## src/rtl/arc4_ct_writer_if.sv

```systemverilog
// Handshake/bus bundle for arc4_ct_writer: start/length, pt and ks
// streams, and the CT memory write port.
interface arc4_ct_writer_if;
    logic       en;
    logic       rdy;
    logic [7:0] len;
    logic       pt_valid;
    logic       pt_ready;
    logic [7:0] pt_data;
    logic       ks_valid;
    logic       ks_ready;
    logic [7:0] ks_data;
    logic [7:0] ct_addr;
    logic [7:0] ct_wrdata;
    logic       ct_wren;
    logic       done;

    modport master (
        output en, len, pt_valid, pt_data, ks_valid, ks_data,
        input  rdy, pt_ready, ks_ready, ct_addr, ct_wrdata, ct_wren, done
    );

    modport slave (
        input  en, len, pt_valid, pt_data, ks_valid, ks_data,
        output rdy, pt_ready, ks_ready, ct_addr, ct_wrdata, ct_wren, done
    );
endinterface

```

## src/rtl/arc4_ct_writer.sv

```systemverilog
// Writes length header then pt^ks bytes into a 256x8 CT memory.
// Optional trailing XOR checksum byte: define ARC4_CT_CHECKSUM_EN.
module arc4_ct_writer #(
    parameter logic [7:0] BASE_ADDR = 8'h00
) (
    input  logic             clk,
    input  logic             rst,
    arc4_ct_writer_if.slave  io
);
    typedef enum logic [2:0] {
        S_IDLE,
        S_HDR,
        S_STREAM,
`ifdef ARC4_CT_CHECKSUM_EN
        S_CSUM,
`endif
        S_FIN
    } state_t;

    state_t     r_state, w_state;
    logic [7:0] r_len, w_len;
    logic [7:0] r_k, w_k;
    logic [7:0] r_addr, w_addr;
    logic [7:0] r_data, w_data;
    logic       r_wren, w_wren;
    logic       r_done, w_done;
    logic       w_hs;
`ifdef ARC4_CT_CHECKSUM_EN
    logic [7:0] r_csum, w_csum;
`endif

    // Both streams move together; neither is consumed alone.
    assign w_hs        = (r_state == S_STREAM) & io.pt_valid & io.ks_valid;
    assign io.rdy      = (r_state == S_IDLE);
    assign io.pt_ready = w_hs;
    assign io.ks_ready = w_hs;
    assign io.ct_addr   = r_addr;
    assign io.ct_wrdata = r_data;
    assign io.ct_wren   = r_wren;
    assign io.done      = r_done;

    always_comb begin
        w_state = r_state;
        w_len   = r_len;
        w_k     = r_k;
        w_addr  = r_addr;
        w_data  = r_data;
        w_wren  = 1'b0;
        w_done  = 1'b0;
`ifdef ARC4_CT_CHECKSUM_EN
        w_csum  = r_csum;
`endif
        unique case (r_state)
            S_IDLE: begin
                if (io.en) begin
                    w_len   = io.len;
                    w_k     = 8'h00;
                    w_state = S_HDR;
`ifdef ARC4_CT_CHECKSUM_EN
                    w_csum  = 8'h00;
`endif
                end
            end
            S_HDR: begin
                w_wren = 1'b1;
                w_addr = BASE_ADDR;
                w_data = r_len;
                if (r_len == 8'h00) begin
`ifdef ARC4_CT_CHECKSUM_EN
                    w_state = S_CSUM;
`else
                    w_state = S_FIN;
                    w_done  = 1'b1;
`endif
                end else begin
                    w_state = S_STREAM;
                end
            end
            S_STREAM: begin
                if (w_hs) begin
                    w_k    = r_k + 8'd1;
                    w_addr = BASE_ADDR + w_k;
                    w_data = io.pt_data ^ io.ks_data;
                    w_wren = 1'b1;
`ifdef ARC4_CT_CHECKSUM_EN
                    w_csum = r_csum ^ w_data;
`endif
                    if (w_k == r_len) begin
`ifdef ARC4_CT_CHECKSUM_EN
                        w_state = S_CSUM;
`else
                        w_state = S_FIN;
                        w_done  = 1'b1;
`endif
                    end
                end
            end
`ifdef ARC4_CT_CHECKSUM_EN
            S_CSUM: begin
                w_wren  = 1'b1;
                w_addr  = BASE_ADDR + r_len + 8'd1;
                w_data  = r_csum;
                w_done  = 1'b1;
                w_state = S_FIN;
            end
`endif
            S_FIN: begin
                w_state = S_IDLE;
            end
            default: begin
                w_state = S_IDLE;
            end
        endcase
    end

    always_ff @(posedge clk) begin
        if (rst) begin
            r_state <= S_IDLE;
            r_len   <= 8'h00;
            r_k     <= 8'h00;
            r_addr  <= 8'h00;
            r_data  <= 8'h00;
            r_wren  <= 1'b0;
            r_done  <= 1'b0;
`ifdef ARC4_CT_CHECKSUM_EN
            r_csum  <= 8'h00;
`endif
        end else begin
            r_state <= w_state;
            r_len   <= w_len;
            r_k     <= w_k;
            r_addr  <= w_addr;
            r_data  <= w_data;
            r_wren  <= w_wren;
            r_done  <= w_done;
`ifdef ARC4_CT_CHECKSUM_EN
            r_csum  <= w_csum;
`endif
        end
    end
endmodule

```

## src/flat_wrapper.sv

```systemverilog
// flat-port wrapper written by rule: the top's interface ports become plain ports
module arc4_ct_writer_flat 
#(
    parameter logic [7:0] BASE_ADDR = 8'h00
)
  (clk, rst, io_en, io_len, io_pt_valid, io_pt_data, io_ks_valid, io_ks_data, io_rdy, io_pt_ready, io_ks_ready, io_ct_addr, io_ct_wrdata, io_ct_wren, io_done);
  arc4_ct_writer_if io_i ();
  input  logic clk;
  input  logic rst;
  input wire logic [$bits(io_i.en)-1:0] io_en;
  input wire logic [$bits(io_i.len)-1:0] io_len;
  input wire logic [$bits(io_i.pt_valid)-1:0] io_pt_valid;
  input wire logic [$bits(io_i.pt_data)-1:0] io_pt_data;
  input wire logic [$bits(io_i.ks_valid)-1:0] io_ks_valid;
  input wire logic [$bits(io_i.ks_data)-1:0] io_ks_data;
  output wire logic [$bits(io_i.rdy)-1:0] io_rdy;
  output wire logic [$bits(io_i.pt_ready)-1:0] io_pt_ready;
  output wire logic [$bits(io_i.ks_ready)-1:0] io_ks_ready;
  output wire logic [$bits(io_i.ct_addr)-1:0] io_ct_addr;
  output wire logic [$bits(io_i.ct_wrdata)-1:0] io_ct_wrdata;
  output wire logic [$bits(io_i.ct_wren)-1:0] io_ct_wren;
  output wire logic [$bits(io_i.done)-1:0] io_done;
  assign io_i.en = io_en;
  assign io_i.len = io_len;
  assign io_i.pt_valid = io_pt_valid;
  assign io_i.pt_data = io_pt_data;
  assign io_i.ks_valid = io_ks_valid;
  assign io_i.ks_data = io_ks_data;
  assign io_rdy = io_i.rdy;
  assign io_pt_ready = io_i.pt_ready;
  assign io_ks_ready = io_i.ks_ready;
  assign io_ct_addr = io_i.ct_addr;
  assign io_ct_wrdata = io_i.ct_wrdata;
  assign io_ct_wren = io_i.ct_wren;
  assign io_done = io_i.done;
  arc4_ct_writer #(.BASE_ADDR(BASE_ADDR)) u_core (.clk(clk), .rst(rst), .io(io_i));
endmodule
```

## config.mk

```make
export PLATFORM = ihp-sg13g2
export DESIGN_NAME = arc4_ct_writer_flat
export DESIGN_NICKNAME = d
export VERILOG_FILES = /design/src/rtl/arc4_ct_writer_if.sv /design/src/rtl/arc4_ct_writer.sv /design/src/flat_wrapper.sv
export SDC_FILE = /design/constraint.sdc
export NUM_CORES = 1
export LEC_CHECK = 0
export ABC_AREA = 1
export BUFFER_PORTS_ARGS = -buffer_cell sg13g2_buf_1
export CAP_MARGIN = 20
export CORE_MARGIN = 25
export CORE_UTILIZATION = 54
export DETAILED_ROUTE_END_ITERATION = 8
export PLACE_DENSITY = 0.82
export REMOVE_ABC_BUFFERS = 1
export SETUP_SLACK_MARGIN = 0.02
export SYNTH_ARGS = -nofsm -noshare
export SYNTH_HDL_FRONTEND = slang
export SYNTH_SLANG_ARGS = --single-unit
```

## constraint.sdc

```tcl
create_clock -name clk -period 1.6 [get_ports clk]
set_clock_uncertainty 0.15 [all_clocks]
set_input_delay 0.08 -clock clk [delete_from_list [all_inputs] [get_ports clk]]
set_output_delay 0.08 -clock clk [all_outputs]
set_load 0.02 [all_outputs]
```

==> flow_results.org, run 1 <==
** Outcome
- Status :: finished, final reports clean

** Finish
- Commonest cells after routing, fill and taps aside :: sg13g2_buf_1, sg13g2_a21oi_1, sg13g2_dfrbpq_1, sg13g2_tiehi, sg13g2_o21ai_1
- Area growth from synthesis to final layout :: 36.6%
- In the final layout, the share of cells above drive strength 1 is 0.0554.
- For this run, the number of standard cells in the final layout without fillers is 361.
- # nets final :: 388
- Final-layout fill cell count :: 249
- The repair_antennas step left the layout with diodes totalling 0.
- Most common cell after layout, fill and taps aside :: sg13g2_buf_1

** STA
- Final hold analysis gives a worst-case slack of 0.0138 ns.
- Unrepaired setup endpoints after global routing :: no
- For the pin with the worst max-slew slack, the measured transition is 0.215 ns.
- Dividing the final minimum period by the clock period gives 0.917.
- Final sum of negative setup slack :: 0 ns
- Final hold violations :: 0
- Final count of pins violating max slew :: 0
- Setup Viol. Count Final :: 0
- Slew margin rel. :: 0.914
- The worst path meets setup with 0.133 ns of slack.
- The number of max-fanout violations in the final report came to 0.
- Final critical-path required period :: 1.47 ns
- Achievable Freq :: 0.682 GHz

** Placement
- At the placement stage, the worst setup path has a slack of 0.200 ns.
- Detailed placement finished with a half-perimeter wire length of 5720 um.
- Count of placed standard cells including taps :: 321
- Final estimated routing congestion in global placement :: 0.490
- During placement, the flow inserted port buffers numbering 49.

** Global route
- The via count of the first global-routing pass was 1,988.
- For this run the aggregate overflow at the end of global routing stands at 0.
- Global-route wire length before repair :: 12,300 um
- The number of antenna violations at the first check in global routing was 0.
- Entering global routing, the biggest net connects 9 pins.
- Across every metal layer, demand over resource in global routing totals 0.0682.

** Drt
- In the final routing, the length of wire on Metal2 measures 4220 um.
- In this run the remaining antenna-violating nets after routing total 0.
- Wire length on Metal4 :: 299 um
- Drt via density :: 5.42
- First-pass iteration count of the detailed router :: 4
- Dividing the detail-routed wire length by the instance count gives 21.8 um.
- Routed wire length :: 7860 um
- For this block, the initial DRC count from the detailed router was 87.
- Detailed routing inserted a total of 1,958 vias.
- Routed wl Metal3 :: 3340 um
- Top routing layer used :: Metal4
- DRC :: 0

** Synthesis
- Main combinational cell family by area after synthesis :: compound AO/OA/AOI/OAI gates
- Synthesized cell area :: 0.00342 mm^2
- Of the total synthesized cell area, the portion taken by XOR and XNOR cells is 0.0255.
- Area fraction in and, or, nand and nor cells after synthesis :: 0.182
- Share of the yosys chip area belonging to registers :: 0.516
- Number of cells produced by synthesis :: 227
- Averaged over all synthesized cells, the footprint is 15.1 um^2.
- Register bit count reported by yosys :: 36
- Multiplexer share of the synthesized area :: 0
- After synthesis, the netlist uses 21 different library cells.
- Yosys warning count :: 1
- The share of the synthesized area in compound gates (AO/OA/AOI/OAI) is 0.219.

** CTS
- Max Buffers Root-to-Sink :: 2
- Number of clock sinks seen by CTS :: 36
- Clock slew at the register clock pins of the worst setup and hold paths :: 0.04 ns
- The clock reaches the later pin of the worst-skew pair after 0.23 ns.
- TritonCTS clock tree :: done
- The cell sitting at the root of the clock tree is a sg13g2_buf_4.
- The H-tree was split into 3 levels.
- The number of clock buffers added by TritonCTS is 9.

** Critical path
- STA classifies the critical path startpoint as a flip-flop.
- STA classifies the critical path endpoint as a flip-flop.
- At the worst endpoint, the required time is 1.54 ns.
- Kind of critical path :: flip-flop to flip-flop
- Worst endpoint data arrival time :: 1.41 ns
- Critical path peak fanout :: 8

** Power and ir drop
- VDD sags by at most 3.21 mV.
- Lkg Pwr :: 108 nW
- The completed layout was analyzed and its total power is 2.32 mW.
- For this design the ratio of total power to cell area is 497 mW/mm^2.

** Floorplanning
- The core region is 0.00595 mm^2.
- Starting density of the core :: 0.574
- After floorplanning, the core was divided into 20 placement rows.
- Number of tap instances :: 0
- Horiz. Die Dim :: 130 um
- Die outline height :: 130 um
- Number of top-level pins :: 50
- Die Area :: 0.0168 mm^2

** Flow run
- The tool flagged a number of max-cap violations equal to 0.

** Worst hold path
- Path class of the lowest-slack min-delay path :: primary input to flip-flop
## critical path, cell delays in order, from the launching register on
cell	delay [ns]
sg13g2_dfrbpq_1	0.19
sg13g2_inv_1	0.05
sg13g2_nor2_1	0.12
sg13g2_nand2b_1	0.11
sg13g2_inv_1	0.08
sg13g2_nor2_1	0.07
sg13g2_inv_1	0.09
sg13g2_buf_2	0.13
sg13g2_buf_2	0.14
sg13g2_o21ai_1	0.10
sg13g2_a21oi_1	0.10
## path summary, 6_finish.rpt
path / start / end / slack [ns] / cells past startpoint
setup reg to reg: u_core.r_state[1] / u_core.io.ct_wrdata[6] / 0.13 / 10
hold reg to reg: u_core.io.ct_addr[0] / u_core.io.ct_addr[0] / 0.15 / 2
setup / recovery: u_core.r_state[1] / u_core.io.ct_wrdata[6] / 0.13 / 10
hold / removal: io_pt_data[2] / u_core.io.ct_wrdata[2] / 0.01 / 4
## power by group
| part | switching, mW | internal [mW] |
|---|---|---|
| sequential | 0.0592 | 1.38 |
| clock | 0.213 | 0.213 |
| combinational | 0.273 | 0.178 |
| total | 0.545 | 1.78 |
## layout make-up
type / count / area (um^2) / area share
sequential: 36 / 1760 / 0.378
timing repair buffer: 97 / 929 / 0.199
multi-input combinational: 160 / 1460 / 0.312
tie: 36 / 261 / 0.0560
clock inverter: 4 / 21.8 / 0.00466
clock buffer: 9 / 131 / 0.0280
inverter: 19 / 103 / 0.0222
## sequential cells by signal, summed over array words and instances (netlist names)
signal	count
u_core.io.ct_addr	8
u_core.io.ct_wrdata	8
u_core.io.ct_wren	1
u_core.io.done	1
u_core.r_k	8
u_core.r_len	8
u_core.r_state	2
## through the flow
stage	util	area (um^2)
finish	0.784	4670
global route	0.784	4670
CTS	0.781	4650
detailed placement	0.689	4100
global placement	0.689	4100
floorplan	-	3590
## routing by layer
| metal | vias to the layer above | track usage |
|---|---|---|
| Metal4 | 0 | 0 |
| Metal5 | - | 0 |
| Metal3 | 54 | 0.105 |
| Metal1 | 1028 | - |
| Metal2 | 876 | 0.177 |
## cell usage after synthesis, drive strengths merged
cell type / number / area, um^2
nand4: 2 / 21.8
a22oi: 7 / 75.9
xnor2: 5 / 72.6
buf: 11 / 83.5
inv: 19 / 103
a21oi: 43 / 401
nand2: 31 / 232
nor2: 11 / 87.1
tiehi: 1 / 7.26
nand3: 15 / 136
nor4: 2 / 21.8
dfrbpq: 36 / 1760
or2: 7 / 63.5
nand2b: 6 / 59.9
xor2: 1 / 14.5
o21ai: 30 / 272
## logic make-up after synthesis
| logic type | count (synthesis) |
|---|---|
| simple gates | 74 |
| other cells | 1 |
| flops | 36 |
| xor+xnor | 6 |
| buf+inv | 30 |
| compound gates | 80 |
## timing repair
item,CTS,global route
gates resized for setup,0,0
hold buffers,24,0
setup endpoints to repair,0,2
setup buffers,0,3
hold endpoints to repair,21,0
Power figures use the tool's default switching activity.
==> run 2, diff against run 1 <==
--- a/config.mk
+++ b/config.mk
@@ -9,9 +9,9 @@
 export BUFFER_PORTS_ARGS = -buffer_cell sg13g2_buf_1
 export CAP_MARGIN = 20
 export CORE_MARGIN = 25
-export CORE_UTILIZATION = 54
+export CORE_UTILIZATION = 49
 export DETAILED_ROUTE_END_ITERATION = 8
-export PLACE_DENSITY = 0.82
+export PLACE_DENSITY = 0.78
 export REMOVE_ABC_BUFFERS = 1
 export SETUP_SLACK_MARGIN = 0.02
 export SYNTH_ARGS = -nofsm -noshare
==> constraint.sdc (replaced) <==
create_clock -name clk -period 1.27 [get_ports clk]
set_clock_uncertainty 0.15 [all_clocks]
set_input_delay 0.0635 -clock clk [delete_from_list [all_inputs] [get_ports clk]]
set_output_delay 0.0635 -clock clk [all_outputs]
set_load 0.02 [all_outputs]
==> run 2 against run 1 <==
The run now ends with setup timing unresolved. Die area grew 6.2%. Fmax increased by 10%. Utilization decreased by 3.9 points. Routed wire length grew 7.3%. Sequential power grew 26%. Power is 30% higher. Final cell count increased by 3.3%. Final area grew 5.3%. Critical path depth shrank 3. Hold slack improved by 0.044 ns. Critical path type unchanged. Largest power group unchanged. Highest routed layer unchanged.
==> flow_results.org, run 2 (synthesis results as in run 1) <==
** Critical path
- Data required, critical path :: 1.23 ns
- Worst endpoint data arrival time :: 1.29 ns
- The worst register-to-register path ends at u_core.io.done.
- Along the worst path, the maximum fanout reaches 4.
- Kind of critical path :: flip-flop to flip-flop
- STA classifies the critical path endpoint as a flip-flop.
- Kind of start point of the critical path :: flip-flop
- Cell count of the worst reg-to-reg path :: 7
- Worst setup slack for register-to-register paths :: -0.06 ns
- Startpoint of the worst-slack reg-to-reg timing path :: u_core.r_k[1]

** Floorplanning
- The floorplan step defined a die boundary enclosing 0.0178 mm^2.
- Die outline height :: 134 um
- Number of top-level pins :: 50
- Area of the core region :: 0.00659 mm^2
- # rows :: 21
- In this run the horizontal extent of the chip is 134 um.
- Number of tap instances :: 0
- For this configuration, the core starts out at a cell density of 0.518.

** Drt
- The routed layout has 2,006 vias.
- Dividing the detail-routed wire length by the instance count gives 22.6 um.
- Routed wire length :: 8430 um
- In the routed design, unresolved DRC markers number 0.
- First-pass iteration count of the detailed router :: 4
- Top routing layer used :: Metal4
- After detailed routing, the wire length on Metal2 is 5000 um.
- DRT iter0 DRCs :: 163
- Drt via density :: 5.38
- Wire length on Metal4 :: 249 um
- In this run the remaining antenna-violating nets after routing total 0.
- Wire segments on Metal3 add up to 3190 um in the final route.

** STA
- Setup Viol. Count Final :: 4
- The count of final hold-check violations was 0.
- Share of the clock period used by the worst path :: 1.05
- The number of max-fanout violations in the final report is 0.
- After layout, the worst setup slack is -0.0604 ns.
- At the pin with the least slew margin, the transition time is 0.192 ns.
- The final number of max-transition violations came to 0.
- Measured against its own limit, the worst slew margin works out to 0.923.
- Setup repair after global routing could not meet its margin everywhere.
- Achievable Freq :: 0.752 GHz
- Final critical-path required period :: 1.33 ns
- Hold Slack :: 0.0575 ns

** Power and ir drop
- Lkg Pwr :: 136 nW
- IR analysis of the VDD net gives a maximum drop of 5.01 mV.
- PD cells :: 615 mW/mm^2

** CTS
- Clock-pin slew was measured on the worst setup and hold paths at 0.04 ns.
- Clock latency reported for the late side of the worst-skew pair :: 0.23 ns
- CTS placed an instance of sg13g2_buf_4 at the clock tree root.
- TritonCTS built the clock tree.
- Counting every sink on the clock net gives 36.
- TritonCTS buffer count :: 9
- Max Buffers Root-to-Sink :: 2
- The clock tree synthesis step divided the H-tree into 3 levels.

** Global route
- The via count of the first global-routing pass was 1,981.
- The number of antenna violations at the first check in global routing was 0.
- Entering global routing, the biggest net connects 9 pins.
- All-Layer GR Usage :: 0.0673
- Global-route wire length before repair :: 13,000 um
- Sum of overflow across all layers after global routing :: 0

** Finish
- The final layout contains 400 nets.
- In the final layout, the multi-input gates occupy 0.00149 mm^2.
- Area growth from synthesis to final layout :: 43.9%
- Share of layout cells above drive strength 1 :: 0.113
- After filler insertion, the fill cell instance count of the layout stands at 303.
- Post-layout util :: 0.746
- 0 antenna diodes ended up in the layout.
- The library cell used most frequently in the layout, excluding fill and tap cells, is sg13g2_buf_1.
- Leaving out fill and tap cells, the most frequent cells in the layout are sg13g2_buf_1, sg13g2_a21oi_1, sg13g2_tiehi.
- Sequential cell area :: 0.00177 mm^2

** Worst hold path
- The startpoint identified for the worst hold timing path is io_pt_valid.
- Hold Crit Endpoint :: u_core.io.ct_wren
- Hold Path Depth :: 6
- Path class of the lowest-slack min-delay path :: primary input to flip-flop

** Placement
- Final estimated routing congestion in global placement :: 0.515
- The HPWL after detailed placement is 5990 um.
- Port buffering added 49 buffers.

** Flow run
- Maxcap violations :: 0

** Outcome
- The run finished, with violations left.
- Violated checks :: setup timing
[run 2: changes by cell type in the layout (fill, tap and decap cells not counted), moves of 3 or more]
cell	delta
sg13g2_dfrbpq_1	-3
sg13g2_inv_1	-3
sg13g2_nand2_1	-4
sg13g2_dfrbpq_2	+3
sg13g2_inv_2	+3
sg13g2_buf_8	+5
sg13g2_nand2_2	+4
[run 2: worst max path at each step]
stage                                  from                    to  slack (ns)  depth (start not counted)
final                         u_core.r_k[1]        u_core.io.done       -0.06                          7
after global routing          u_core.r_k[1]        u_core.io.done       -0.15                          7
after CTS                     u_core.r_k[0]        u_core.io.done       -0.02                          7
after detailed placement      u_core.r_k[1]        u_core.io.done       -0.08                         13
after global placement        u_core.r_k[1]     u_core.r_state[0]      -0.007                         13
after floorplan           u_core.r_state[1]  u_core.io.ct_addr[4]       -0.41                          8
[run 2: final cells by class]
class	count	share of cell area
Clock buffer	9	0.0266
Clock inverter	4	0.00443
Inverter	19	0.0221
Multi-Input combinational cell	160	0.303
Sequential cell	36	0.360
Tie cell	36	0.0532
Timing Repair Buffer	109	0.230
[run 2: timing repair]
action,4_1_cts,5_1_grt
resized for setup,10,12
hold buffers,26,0
endpoints found under the hold margin,22,0
pin swaps,3,2
endpoints found under the setup margin,2,28
gates cloned,0,0
setup buffers,4,2
[run 2: metal layers]
layer	vias to the layer above	track usage
Metal3	52	0.0878
Metal1	1058	-
Metal4	0	0
Metal2	896	0.194
Metal5	-	0
[run 2: worst max-delay path, cell delays in order (launching register included)]
cell and delay, ns:
sg13g2_dfrbpq_2 0.22, sg13g2_nand3_1 0.11, sg13g2_nor2_2 0.11, sg13g2_nand4_1 0.15, sg13g2_xnor2_1 0.17, sg13g2_xnor2_1 0.13
sg13g2_nand2_2 0.09, sg13g2_a21oi_2 0.06
[run 2: through the flow]
stage	area (um^2)	setup WS [ns]	TNS (ns)	cells	power (mW)
after global placement	4200	-0.00667	-0.0133	328	2.36
after floorplan	3590	-0.411	-7.88	251	2.14
final	4920	-0.0604	-0.169	373	3.02
after global routing	4920	-0.146	-0.495	373	3.16
after detailed placement	4200	-0.0782	-0.154	328	2.38
after CTS	4840	-0.0212	-0.0354	371	2.99
[run 2: where the power goes]
group	switching, mW	internal [mW]	total, mW
sequential	0.0756	1.75	1.82
clock	0.284	0.269	0.553
combinational	0.363	0.287	0.650
total	0.722	2.30	3.02
==> run 3, diff against run 2 <==
--- a/config.mk
+++ b/config.mk
@@ -14,6 +14,7 @@
 export PLACE_DENSITY = 0.78
 export REMOVE_ABC_BUFFERS = 1
 export SETUP_SLACK_MARGIN = 0.02
+export SKIP_LAST_GASP = 1
 export SYNTH_ARGS = -nofsm -noshare
 export SYNTH_HDL_FRONTEND = slang
 export SYNTH_SLANG_ARGS = --single-unit
==> run 3 against run 2 <==
The flow still finishes with violations (setup timing). Non-clock buffer count unchanged. Final area decreased by 0.11%. Sequential share of layout area hardly changed. Critical path type unchanged.
==> flow_results.org, run 3 (synthesis results as in run 1) <==
** Outcome
- The run finished, with violations left.
- Violated checks :: setup timing

** Floorplanning
- The floorplan step set the die width to 134 um.
- For this design the top-level I/O count stands at 50.
- Die outline height :: 134 um
- Tap insertion was completed with 0 tapcells.
- # rows :: 21
- Die Area :: 0.0178 mm^2
- Starting density of the core :: 0.518
- Area of the core region :: 0.00659 mm^2

** STA
- The number of max-fanout violations in the final report came to 0.
- Slew margin rel. :: 0.923
- Final critical-path required period :: 1.33 ns
- Derived from the worst setup path, the maximum achievable clock frequency is 0.752 GHz.
- Dividing the final minimum period by the clock period gives 1.05.
- Worst setup slack after layout :: -0.0600 ns
- Slew @ Worst Pin :: 0.192 ns
- Unrepaired setup endpoints after global routing :: yes
- Final count of pins violating max slew :: 0
- Final hold violations :: 0
- Setup Viol. Count Final :: 4

** Global route
- Global routing Metal3 resource utilization :: 0.0878
- Metal4 track utilization from global routing :: 0
- All-Layer GR Usage :: 0.0672
- Initial antenna violation count :: 0
- Metal2 global-route usage :: 0.194
- Busiest grt layer :: Metal2
- The via count of the first global-routing pass was 1,985.
- Global-route wire length before repair :: 13,000 um
- Entering global routing, the biggest net connects 9 pins.
- The total overflow left after global routing is 0.

** Finish
- Sequential cell area :: 0.00177 mm^2
- Of the cells placed in the final design, the portion with a size suffix greater than 1 is 0.110.
- After filler insertion, the fill cell instance count of the layout stands at 304.
- The multi-input combinational cells in the finished layout cover a total of 0.00149 mm^2.
- The area growth from synthesis to layout is 43.7%.
- # nets final :: 400
- Number of antenna repair diodes :: 0
- At the end of the flow the core is filled with cells to 0.745.
- In the layout the commonest cells are sg13g2_buf_1, sg13g2_a21oi_1, sg13g2_tiehi.
- Most common cell after layout, fill and taps aside :: sg13g2_buf_1

** Drt
- In this run, the number of DRC markers left after iteration 0 of detailed routing was 190.
- Drt via density :: 5.36
- Post-route ant nets :: 0
- The first detailed-routing pass took 4 iterations.
- Vias after detailed routing :: 1,998
- Routed wire length :: 8440 um
- Routed length per placed instance :: 22.6 um
- Routed wl Metal3 :: 3200 um
- After detailed routing, the number of remaining DRC violations is 0.
- Detailed routing placed a total of 246 um of wire on Metal4.
- In the final routing, the length of wire on Metal2 measures 4990 um.

** Critical path
- Data on the critical path is required at its endpoint by 1.23 ns.
- Max stage delay on crit path :: 0.21 ns
- Endpoint kind of the worst setup timing path :: flip-flop
- STA classifies the critical path startpoint as a flip-flop.
- Critical path peak fanout :: 5
- Cell repeated most along the worst path :: sg13g2_xnor2_1
- Worst endpoint data arrival time :: 1.29 ns
- Slowest stage cell, crit path :: sg13g2_dfrbpq_2
- Kind of critical path :: flip-flop to flip-flop
- Crit-path cells :: nand3_1 -> nor2_2 -> nand4_1 -> xnor2_1 -> xnor2_1 -> nand2_2 -> a21oi_2

** CTS
- TritonCTS clock tree :: done
- Buffer type at the clock tree root :: sg13g2_buf_4
- The clock passes through at most 2 buffers.
- Clock tree synthesis found a total of 36 sinks.
- TritonCTS created 9 clock buffers.
- CTS H-Tree Depth :: 3
- Clock slew at the register clock pins of the worst setup and hold paths :: 0.05 ns
- The clock reaches the later pin of the worst-skew pair after 0.23 ns.

** Placement
- Port buffering added 49 buffers.
- Final HPWL DP :: 5990 um
- At the end of routability-driven placement, the weighted congestion stood at 0.515.

** Flow run
- Max-cap violations in this run came to 0.

** Power and ir drop
- Maximum resistive drop on vdd :: 5.01 mV
- Lkg Pwr :: 136 nW
- Post-route total power :: 3.02 mW
- PD cells :: 615 mW/mm^2

** Worst hold path
- Path class of the lowest-slack min-delay path :: primary input to flip-flop
==> run 3: cell count changes in the layout (fill, tap and decap cells not counted) <==
cell | before | now
sg13g2_a21oi_1 | 39 | 40
sg13g2_a21oi_2 | 4 | 3
==> run 3: final timing paths <==
kind / end / cells after the start / slack, ns / from
max reg2reg: u_core.io.done / 7 / -0.06 / u_core.r_k[0]
min reg2reg: u_core.io.ct_addr[1] / 2 / 0.18 / u_core.io.ct_addr[1]
min: u_core.io.ct_wren / 6 / 0.06 / io_pt_valid
max: u_core.io.done / 7 / -0.06 / u_core.r_k[0]
==> run 3: critical path, delay by kind of cell, from the launching register on <==
kind	cells	cell delay [ns]
xor+xnor	2	0.30
simple gates	4	0.47
compound gates	1	0.06
flops	1	0.21
==> run 3: area by class of cell <==
class / instances / area share
multi-input cells: 160 / 0.303
repair buffers: 109 / 0.231
clock buffers: 9 / 0.0266
tie cells: 36 / 0.0532
clock inverters: 4 / 0.00443
flip-flops and latches: 36 / 0.360
inverters: 19 / 0.0222
==> run 3: power breakdown <==
| part | internal, mW | switching, mW |
|---|---|---|
| registers | 1.75 | 0.0754 |
| clock network | 0.269 | 0.282 |
| logic | 0.286 | 0.362 |
| total | 2.30 | 0.720 |
==> run 3: metrics by stage <==
step / cell area, um^2 / std cells / TNS (ns) / hold slack (ns) / worst slack [ns]
2_1_floorplan: 3590 / 251 / -7.88 / -0.0338 / -0.411
5_1_grt: 4910 / 373 / -0.485 / 0.0598 / -0.146
6_report: 4910 / 373 / -0.164 / 0.0566 / -0.0600
3_5_place_dp: 4200 / 328 / -0.154 / 0.118 / -0.0782
3_3_place_gp: 4200 / 328 / -0.0133 / 0.106 / -0.00667
4_1_cts: 4830 / 371 / -0.0358 / 0.0740 / -0.0212
==> run 3: repair_timing <==
action,CTS,global route
endpoints found under the setup margin,2,27
hold buffers,26,0
resized for setup,7,14
pin swaps,2,1
endpoints found under the hold margin,22,0
setup buffers,4,2
==> run 3: routing by layer <==
metal | part of all wire | up-vias
Metal3 | 0.38 | 47
Metal4 | 0.029 | 0
Metal5 | 0 | -
Metal2 | 0.59 | 892
Metal1 | - | 1059
